**src/rtl/wm8731_ctrl_pkg.sv**
```systemverilog
// Shared constants for the WM8731 control-port receiver: register map,
// register-file size and power-on defaults of the codec registers.
package wm8731_ctrl_pkg;

    localparam int NUM_REGS = 10;

    localparam logic [6:0] R0 = 7'h00;
    localparam logic [6:0] R1 = 7'h01;
    localparam logic [6:0] R2 = 7'h02;
    localparam logic [6:0] R3 = 7'h03;
    localparam logic [6:0] R4 = 7'h04;
    localparam logic [6:0] R5 = 7'h05;
    localparam logic [6:0] R6 = 7'h06;
    localparam logic [6:0] R7 = 7'h07;
    localparam logic [6:0] R8 = 7'h08;
    localparam logic [6:0] R9 = 7'h09;
    localparam logic [6:0] RESET_ADDR = 7'h0F;

    // Index [0] is R0, index [9] is R9.
    localparam logic [NUM_REGS-1:0][8:0] REG_DEFAULTS = {
        9'h000, 9'h000, 9'h00A, 9'h09F, 9'h008,
        9'h00A, 9'h079, 9'h079, 9'h097, 9'h097
    };

    function automatic logic is_reg_addr(input logic [6:0] addr);
        return addr <= R9;
    endfunction

endpackage

```
**src/rtl/sync_edge.sv**
```systemverilog
// Two-flop synchroniser plus history flop for one asynchronous input,
// with rise/fall strobes taken from the last two stages.
module sync_edge #(
    parameter logic RST_VAL = 1'b0
) (
    input  logic clk_i,
    input  logic rst_ni,
    input  logic d_i,
    output logic level_o,
    output logic rise_o,
    output logic fall_o
);

    logic s1_q, s2_q, s3_q;

    always_ff @(posedge clk_i) begin
        if (!rst_ni) begin
            s1_q <= RST_VAL;
            s2_q <= RST_VAL;
            s3_q <= RST_VAL;
        end else begin
            s1_q <= d_i;
            s2_q <= s1_q;
            s3_q <= s2_q;
        end
    end

    assign level_o = s2_q;
    assign rise_o  = s2_q & ~s3_q;
    assign fall_o  = ~s2_q & s3_q;

endmodule

```
**src/rtl/wm8731_ctrl_rx.sv**
```systemverilog
// WM8731 3-wire control-port receiver: deserialises 16-bit words framed by
// CSB rising edges and mirrors them into a shadow copy of the codec registers.
module wm8731_ctrl_rx #(
    parameter int MIN_HALF = 3
) (
    input  logic       clk_50M,
    input  logic       rst_n,
    input  logic       CSB,
    input  logic       SCLK,
    input  logic       SDIN,
    output logic       word_valid,
    output logic [6:0] word_addr,
    output logic [8:0] word_data,
    output logic       frame_err,
    output logic       addr_err,
    input  logic [3:0] rd_addr,
    output logic [8:0] rd_data,
    output logic       codec_active
);

    import wm8731_ctrl_pkg::*;

    // SCLK timing limits concern the driving side only.
    localparam int unused_min_half = MIN_HALF;

    logic csb_rise, sclk_rise, sdin_s;
    logic csb_level_unused, csb_fall_unused;
    logic sclk_level_unused, sclk_fall_unused;
    logic sdin_rise_unused, sdin_fall_unused;

    sync_edge #(.RST_VAL(1'b1)) u_sync_csb (
        .clk_i(clk_50M), .rst_ni(rst_n), .d_i(CSB),
        .level_o(csb_level_unused), .rise_o(csb_rise), .fall_o(csb_fall_unused)
    );

    sync_edge #(.RST_VAL(1'b0)) u_sync_sclk (
        .clk_i(clk_50M), .rst_ni(rst_n), .d_i(SCLK),
        .level_o(sclk_level_unused), .rise_o(sclk_rise), .fall_o(sclk_fall_unused)
    );

    sync_edge #(.RST_VAL(1'b0)) u_sync_sdin (
        .clk_i(clk_50M), .rst_ni(rst_n), .d_i(SDIN),
        .level_o(sdin_s), .rise_o(sdin_rise_unused), .fall_o(sdin_fall_unused)
    );

    logic [15:0]                  shreg_q, shreg_d, shreg_sh;
    logic [4:0]                   bitcnt_q, bitcnt_d, bitcnt_sh;
    logic [NUM_REGS-1:0][8:0]     regs_q, regs_d;
    logic [6:0]                   word_addr_q, word_addr_d;
    logic [8:0]                   word_data_q, word_data_d;
    logic                         word_valid_q, word_valid_d;
    logic                         frame_err_q, frame_err_d;
    logic                         addr_err_q, addr_err_d;

    // A same-cycle SCLK and CSB rise commits the already-shifted word.
    always_comb begin
        shreg_sh  = sclk_rise ? {shreg_q[14:0], sdin_s} : shreg_q;
        bitcnt_sh = (sclk_rise && bitcnt_q != 5'd16) ? bitcnt_q + 5'd1 : bitcnt_q;

        shreg_d      = shreg_sh;
        bitcnt_d     = bitcnt_sh;
        regs_d       = regs_q;
        word_addr_d  = word_addr_q;
        word_data_d  = word_data_q;
        word_valid_d = 1'b0;
        frame_err_d  = 1'b0;
        addr_err_d   = 1'b0;

        if (csb_rise) begin
            bitcnt_d = '0;
            if (bitcnt_sh == 5'd16) begin
                word_valid_d = 1'b1;
                word_addr_d  = shreg_sh[15:9];
                word_data_d  = shreg_sh[8:0];
                if (is_reg_addr(shreg_sh[15:9])) begin
                    for (int i = 0; i < NUM_REGS; i++) begin
                        if (shreg_sh[12:9] == 4'(i)) begin
                            regs_d[i] = shreg_sh[8:0];
                        end
                    end
                end else if (shreg_sh[15:9] == RESET_ADDR) begin
                    regs_d = REG_DEFAULTS;
                end else begin
                    addr_err_d = 1'b1;
                end
            end else begin
                frame_err_d = 1'b1;
            end
        end
    end

    always_ff @(posedge clk_50M) begin
        if (!rst_n) begin
            shreg_q      <= '0;
            bitcnt_q     <= '0;
            regs_q       <= REG_DEFAULTS;
            word_addr_q  <= '0;
            word_data_q  <= '0;
            word_valid_q <= 1'b0;
            frame_err_q  <= 1'b0;
            addr_err_q   <= 1'b0;
        end else begin
            shreg_q      <= shreg_d;
            bitcnt_q     <= bitcnt_d;
            regs_q       <= regs_d;
            word_addr_q  <= word_addr_d;
            word_data_q  <= word_data_d;
            word_valid_q <= word_valid_d;
            frame_err_q  <= frame_err_d;
            addr_err_q   <= addr_err_d;
        end
    end

    always_comb begin
        rd_data = '0;
        for (int i = 0; i < NUM_REGS; i++) begin
            if (rd_addr == 4'(i)) begin
                rd_data = regs_q[i];
            end
        end
    end

    assign word_valid   = word_valid_q;
    assign word_addr    = word_addr_q;
    assign word_data    = word_data_q;
    assign frame_err    = frame_err_q;
    assign addr_err     = addr_err_q;
    assign codec_active = regs_q[NUM_REGS-1][0];

endmodule
```
**config.mk**
```make
export PLATFORM = asap7
export DESIGN_NAME = wm8731_ctrl_rx
export DESIGN_NICKNAME = d
export VERILOG_FILES = /design/src/rtl/wm8731_ctrl_pkg.sv /design/src/rtl/sync_edge.sv /design/src/rtl/wm8731_ctrl_rx.sv
export SDC_FILE = /design/constraint.sdc
export NUM_CORES = 1
export LEC_CHECK = 0
export BUFFER_PORTS_ARGS = -buffer_cell BUFx2_ASAP7_75t_R
export CAP_MARGIN = 40
export CORE_MARGIN = 1
export CORE_UTILIZATION = 61
export CORNER = BC
export DETAILED_ROUTE_END_ITERATION = 10
export PLACE_DENSITY = 0.91
export SYNTH_ARGS = -nofsm -noshare
export SYNTH_HDL_FRONTEND = slang
export SYNTH_HIERARCHICAL = 1
export SYNTH_MINIMUM_KEEP_SIZE = 0
export SYNTH_SLANG_ARGS = --single-unit
```
**constraint.sdc**
```tcl
# times in ps, capacitances in fF
create_clock -name clk_50M -period 490 [get_ports clk_50M]
set_clock_uncertainty 15 [all_clocks]
set_input_delay 147 -clock clk_50M [delete_from_list [all_inputs] [get_ports clk_50M]]
set_output_delay 147 -clock clk_50M [all_outputs]
set_load 5 [all_outputs]
```
==> results of run 1 <==
-- layer usage --
layer	track usage, %	share of wire, %	vias up	wire (um)
M3	23.8	51	568	1030
M4	3.82	13	65	261
M7	0	0.15	-	3
M5	3.23	2.6	3	54
M6	0	0	3	0
M2	25.7	34	3750	688
M1	-	-	2711	-
-- flip-flops by register name, summed over array words and instances (netlist names), 5 cells and up --
register / count
bitcnt_q: 5
word_addr: 7
word_data: 9
regs_q: 89
shreg_q: 16
-- cells in the final DEF, fill, tap and decap left out, types with 18 or more instances in the layout --
cell type,count
AND2x2_ASAP7_75t_R,42
OR3x1_ASAP7_75t_R,26
OA21x2_ASAP7_75t_R,55
INVx1_ASAP7_75t_R,93
NAND2x1_ASAP7_75t_R,61
AO21x1_ASAP7_75t_R,76
OA211x2_ASAP7_75t_R,38
AND3x1_ASAP7_75t_R,59
AO21x2_ASAP7_75t_R,18
BUFx2_ASAP7_75t_R,40
DFFHQNx1_ASAP7_75t_R,138
OR4x1_ASAP7_75t_R,19
-- worst max-delay path, delay by kind of cell --
kind / cells / cell delay [ps]
simple gates: 2 / 57
compound gates: 2 / 22
buf+inv: 4 / 86
-- worst paths after layout --
path / start / to / slack [ps] / cells after the start
setup / recovery: rd_addr[0] / rd_data[2] / 10 / 8
setup reg to reg: u_sync_sclk/level_o$_SDFF_PN0_ / regs_q[30]$_SDFFE_PN1P_ / 91 / 8
hold reg to reg: u_sync_csb/s1_q$_SDFF_PN1_ / u_sync_csb/level_o$_SDFF_PN1_ / 16 / 1
hold / removal: u_sync_csb/s1_q$_SDFF_PN1_ / u_sync_csb/level_o$_SDFF_PN1_ / 16 / 1
-- power by group through the flow --
| stage | sequential, mW | combinational, mW | clock [mW] |
|---|---|---|---|
| after floorplan | 0.445 | 0.0814 | 0 |
| after global placement | 0.447 | 0.0901 | 0 |
| after detailed placement | 0.447 | 0.0913 | 0 |
| after CTS | 0.434 | 0.0915 | 0.505 |
| after global routing | 0.434 | 0.0954 | 0.519 |
| final | 0.434 | 0.0924 | 0.505 |
-- per-stage QoR --
stage / power [mW] / area, sq um
after floorplan: 0.527 / 99.3
after global placement: 0.537 / 101
after detailed placement: 0.538 / 101
after CTS: 1.03 / 107
after global routing: 1.05 / 107
final: 1.03 / 107
-- area by class of cell --
class / count / area (sq um) / area share (%)
clock inverter: 1 / 0.0729 / 0.0680
clock buffer: 30 / 5.98 / 5.57
multi-input combinational: 491 / 50.1 / 46.7
sequential: 138 / 40.2 / 37.5
inverter: 97 / 4.39 / 4.09
tap: 92 / 2.68 / 2.50
timing repair buffer: 49 / 3.81 / 3.55
==> metrics.log, run 1 <==
INFO  metric floorplan.initialDensity = 63.0%
INFO  metric layout.cells.non_filler = approximately 900
INFO  metric combinationalPowerShare = 9.0%
INFO  metric drv_cap = 0
INFO  metric cts.repair.resized = 0
INFO  metric postSynthAreaPerCell = around 0.13 sq um
INFO  metric synthesis.yosys.warnings = 35
INFO  metric drt_iter0_markers = 329
INFO  metric cp_capture_type = output port
INFO  metric clk_latency = 63 ps
INFO  metric h_tree_lvls = 4
INFO  metric tightest_slew_margin_relative_to_the_limit = approximately half
INFO  metric post-place-ws = 16.8 ps
INFO  metric tritoncts.num_buffers = 17
INFO  metric antenna_violating_nets_post_route = 0
INFO  metric buffer_ports.inserted = 37
INFO  metric overflow = 0
INFO  metric synth.net_count = 789
INFO  metric antenna_cells = 0
INFO  metric worst_hold_path_type = reg -> reg
INFO  metric vias_per_cell = 7.91
INFO  metric grt_pass1_vias = roughly 6500
INFO  metric core.rowCount = 46
INFO  metric worstPathRequired = between 300 and 400 ps
INFO  metric power.share.switching = 22.5%
INFO  metric seq_power_share = 42.1%
INFO  metric timing.setup.critical_path_class = in -> out
INFO  metric critical_path.cell_chain = BUFx2 -> INVx1 -> OR4x1 -> BUFx3 -> OAI22x1 -> OR3x1 -> AO21x1 -> BUFx2
INFO  metric drt_pass1_iterations = 4
INFO  metric crit_fanout = 11
INFO  metric max_freq = roughly 2.1 GHz
INFO  metric final-hold-violation-count = 0
INFO  metric p_clk_share = 49.0%
INFO  metric dr_total_vias = 7100
INFO  metric rsz0062_at_grt = false
INFO  metric clock-root-buffer = BUFx4_ASAP7_75t_R
INFO  metric post-route-drc-count = 0
INFO  metric fp.dieArea = around 220 sq um
INFO  metric grt.total_usage = around an eighth
INFO  metric globalplace.congestion = 0.633
INFO  metric ir_drop = between 0.003 and 0.004 V
INFO  metric post-place-cells = 867
INFO  metric final_critical_path_setup_slack = 9.56 ps
INFO  metric result_of_the_run = finished clean
INFO  metric power_switching = 0.232 mW
INFO  metric drt-wirelength-per-cell = 2.27 um
INFO  metric clock_pin_slew_worst_setup_and_hold_paths = 11 ps
INFO  metric place_hpwl = 1500 um
INFO  metric setup-tns-final = 0 ps
INFO  metric dieWidth = about 15 um
INFO  metric numClockSinks = 138
INFO  metric tritoncts = done
INFO  metric cellInternalPower = 0.799 mW
INFO  metric netlist_area = approximately 99 sq um
INFO  metric cp.arrival = roughly 320 ps
INFO  metric fin_nets = 803
INFO  metric dieHeight = 14.8 um
INFO  metric clock_tree.buffer_depth = 2
INFO  metric layout_min_cycle_time = 480 ps
INFO  metric io_pins = 38
INFO  metric power_per_cell_area = 9620 nW/um^2
INFO  metric path_common_cell = BUFx2_ASAP7_75t_R
INFO  metric wire_length_of_the_first_global_routing_pass = 3180 um
INFO  metric final.period_utilization = 98.0%
INFO  metric worstMarginPinSlew = 165 ps
INFO  metric final.hold.worst_slack = 15.8 ps
INFO  metric grt_start_max_net_pins = 88
INFO  metric fp.coreArea = 158 sq um
INFO  metric final_setup_violations = 0
INFO  metric number_of_fill_cells = 672
INFO  metric mapped_cells = about 800
INFO  metric cpMaxStageDelayCell = OR4x1_ASAP7_75t_R
INFO  metric areaGrowthSynthToFinish = 7.94%
INFO  metric drv_slew = 0
INFO  metric static-leakage-power = 73.7 nW
INFO  metric cts_post_setup_buffers_inserted = 0
INFO  metric drive_above_1_share = around a third
INFO  metric worst_path_largest_cell_delay = 43 ps
INFO  metric critical_path.startpoint_type = input port
INFO  metric wl = approximately 2000 um
INFO  metric cts_hold_buffers = 0
INFO  metric utilization = ~70%
Power figures use the tool's default switching activity.
==> run 2, diff against run 1 <==
Settings changed: CORE_UTILIZATION 61 to 65, PLACE_DENSITY 0.91 to 0.9.
Clock period 490 ps to 580 ps, I/O delays scaled along.
==> metrics.log, run 2 (synthesis gave the netlist of run 1 again) <==
INFO  metric fp.dieArea = 206 sq um (-5.3%)
INFO  metric layout_min_cycle_time = 546 ps
INFO  metric worst_hold_path_type = reg -> reg
INFO  metric io_pins = 38 (unchanged)
INFO  metric floorplan.initialDensity = 66.4% (+3.4 points)
INFO  metric tritoncts.num_buffers = 17 (unchanged)
INFO  metric setup-tns-final = 0 ps (unchanged)
INFO  metric power_per_cell_area = 8020 nW/um^2 (-17%)
INFO  metric mostFrequentLayoutCell = DFFHQNx1_ASAP7_75t_R
INFO  metric final.period_utilization = 94.2%
INFO  metric wl = 2040 um (-0.15%)
INFO  metric static-leakage-power = 72.9 nW (-1.1%)
INFO  metric areaGrowthSynthToFinish = 7.16%
INFO  metric grt.total_usage = 11.9% (+0.23 points)
INFO  metric cts.repair.resized = 0 (unchanged)
INFO  metric wire_length_of_the_first_global_routing_pass = 3140 um (-1.4%)
INFO  metric fin_nets = 796 (-0.87%)
INFO  metric clock_pin_slew_worst_setup_and_hold_paths = 11 ps (about the same)
INFO  metric core.rowCount = 45 (-2.2%)
INFO  metric largest-register = regs_q
INFO  metric dieHeight = 14.4 um (-2.7%)
INFO  metric vias_per_cell = 7.98 (+0.97%)
INFO  metric antenna_violating_nets_post_route = 0 (unchanged)
INFO  metric rsz0062_at_grt = false
INFO  metric post-route-drc-count = 0 (unchanged)
INFO  metric result_of_the_run = finished clean
INFO  metric globalplace.congestion = 0.616 (-2.8%)
INFO  metric clk_latency = 62 ps (about the same)
INFO  metric crit_fanout = 10 (-1)
INFO  metric overflow = 0 (unchanged)
INFO  metric ir_drop = 0.00249 V (-30%)
INFO  metric cp_capture_type = output port
INFO  metric worstPathRequired = 391 ps (+63 ps)
INFO  metric cts_post_setup_buffers_inserted = 0 (unchanged)
INFO  metric largest_register_ffs = 89 (unchanged)
INFO  metric grt_pass1_vias = 6300 (-3.6%)
INFO  metric h_tree_lvls = 4 (unchanged)
INFO  metric buffer_ports.inserted = 37 (unchanged)
INFO  metric final_cell_mix = 138 x DFFHQNx1_ASAP7_75t_R, 93 x INVx1_ASAP7_75t_R, 76 x AO21x1_ASAP7_75t_R, 61 x NAND2x1_ASAP7_75t_R, 59 x AND3x1_ASAP7_75t_R
INFO  metric dr_total_vias = 7097 (-0.042%)
INFO  metric tightest_slew_margin_relative_to_the_limit = 55.3% (+6.8 points)
INFO  metric drv_slew = 0 (unchanged)
INFO  metric critical_path.startpoint_type = input port
INFO  metric tritoncts = done
INFO  metric final-hold-violation-count = 0 (unchanged)
INFO  metric numClockSinks = 138 (unchanged)
INFO  metric final_cell_area = 106 sq um (-0.72%)
INFO  metric max_freq = about 1.8 GHz
INFO  metric clock-root-buffer = BUFx4_ASAP7_75t_R
INFO  metric timing.setup.critical_path_class = in -> out
INFO  metric number_of_fill_cells = 719 (+7.0%)
INFO  metric drt_iter0_markers = 244 (-26%)
INFO  metric drive_above_1_share = 31.4% (-0.60 points)
INFO  metric place_hpwl = 1450 um (-3.3%)
INFO  metric fp.coreArea = 150 sq um (-5.1%)
INFO  metric placedInstanceArea = 100 sq um (-0.75%)
INFO  metric final_setup_violations = 0 (unchanged)
INFO  metric cp.arrival = 357 ps (+39 ps)
INFO  metric worstMarginPinSlew = 143 ps (-21.6 ps)
INFO  metric grt_start_max_net_pins = 93 (+5.7%)
INFO  metric drv_cap = 0 (unchanged)
INFO  metric clock_tree.buffer_depth = 2 (unchanged)
INFO  metric cts_hold_buffers = 0 (unchanged)
INFO  metric drt_pass1_iterations = 5 (+1)
INFO  metric drt-wirelength-per-cell = 2.29 um (+0.86%)
INFO  metric antenna_cells = 0 (unchanged)
INFO  metric dieWidth = 14.4 um (-2.7%)
-- run 2: cell count changes in the layout (fill, tap and decap cells not counted), sizes merged --
| cell | before | now |
|---|---|---|
| BUF | 79 | 71 |
| INV | 98 | 99 |
-- run 2: per-stage QoR --
| stage | std cells | hold WS [ps] | setup slack [ps] | utilization [%] | total power, mW |
|---|---|---|---|---|---|
| 2_1_floorplan | 780 | 15.2 | 58.1 | - | 0.445 |
| 3_3_place_gp | 857 | 17.2 | 39.2 | 67.1 | 0.453 |
| 3_5_place_dp | 857 | 18.9 | 37.0 | 67.1 | 0.454 |
| 4_1_cts | 888 | 17.1 | 37.4 | 71.0 | 0.853 |
| 5_1_grt | 889 | 17.3 | 31.5 | 71.2 | 0.867 |
| 6_report | 889 | 17.9 | 33.7 | 71.2 | 0.854 |
-- run 2: cell type report --
cell class,instances,area [sq um],share of cell area (%)
clock buffer,29,5.63,5.29
clock inverter,2,0.146,0.137
inverter,97,4.39,4.12
multi-input combinational,491,50.1,47.0
sequential,138,40.2,37.8
tap,90,2.62,2.47
timing repair buffer,42,3.37,3.16
-- run 2: path summary, 6_finish.rpt --
path | startpoint | to | slack (ps) | depth (start not counted)
setup / recovery | rd_addr[0] | rd_data[6] | 34 | 7
setup reg to reg | u_sync_sclk/level_o$_SDFF_PN0_ | regs_q[69]$_SDFFE_PN0P_ | 192 | 8
hold reg to reg | u_sync_csb/s1_q$_SDFF_PN1_ | u_sync_csb/level_o$_SDFF_PN1_ | 18 | 1
hold / removal | u_sync_csb/s1_q$_SDFF_PN1_ | u_sync_csb/level_o$_SDFF_PN1_ | 18 | 1
-- run 2: worst max-delay path, stage by stage --
cell	delay (ps)
BUFx2_ASAP7_75t_R	12
INVx1_ASAP7_75t_R	26
OR4x1_ASAP7_75t_R	43
OA222x2_ASAP7_75t_R	40
OAI21x1_ASAP7_75t_R	9
OR4x1_ASAP7_75t_R	29
BUFx2_ASAP7_75t_R	21
-- run 2: where the power goes --
group          switching [mW]  leakage [nW]  internal [mW]
clock network           0.142          5.38          0.268
registers             0.00356          21.4          0.363
logic                  0.0515          46.1         0.0258
total                   0.197          72.9          0.656
-- run 2: routing by layer --
metal / vias up / track usage, % / wire (um)
M1: 2697 / - / -
M2: 3770 / 27.0 / 724
M3: 595 / 24.5 / 1030
M4: 35 / 3.43 / 254
M5: 0 / 2.36 / 33
M6: 0 / 0 / 0
M7: - / 0 / 0
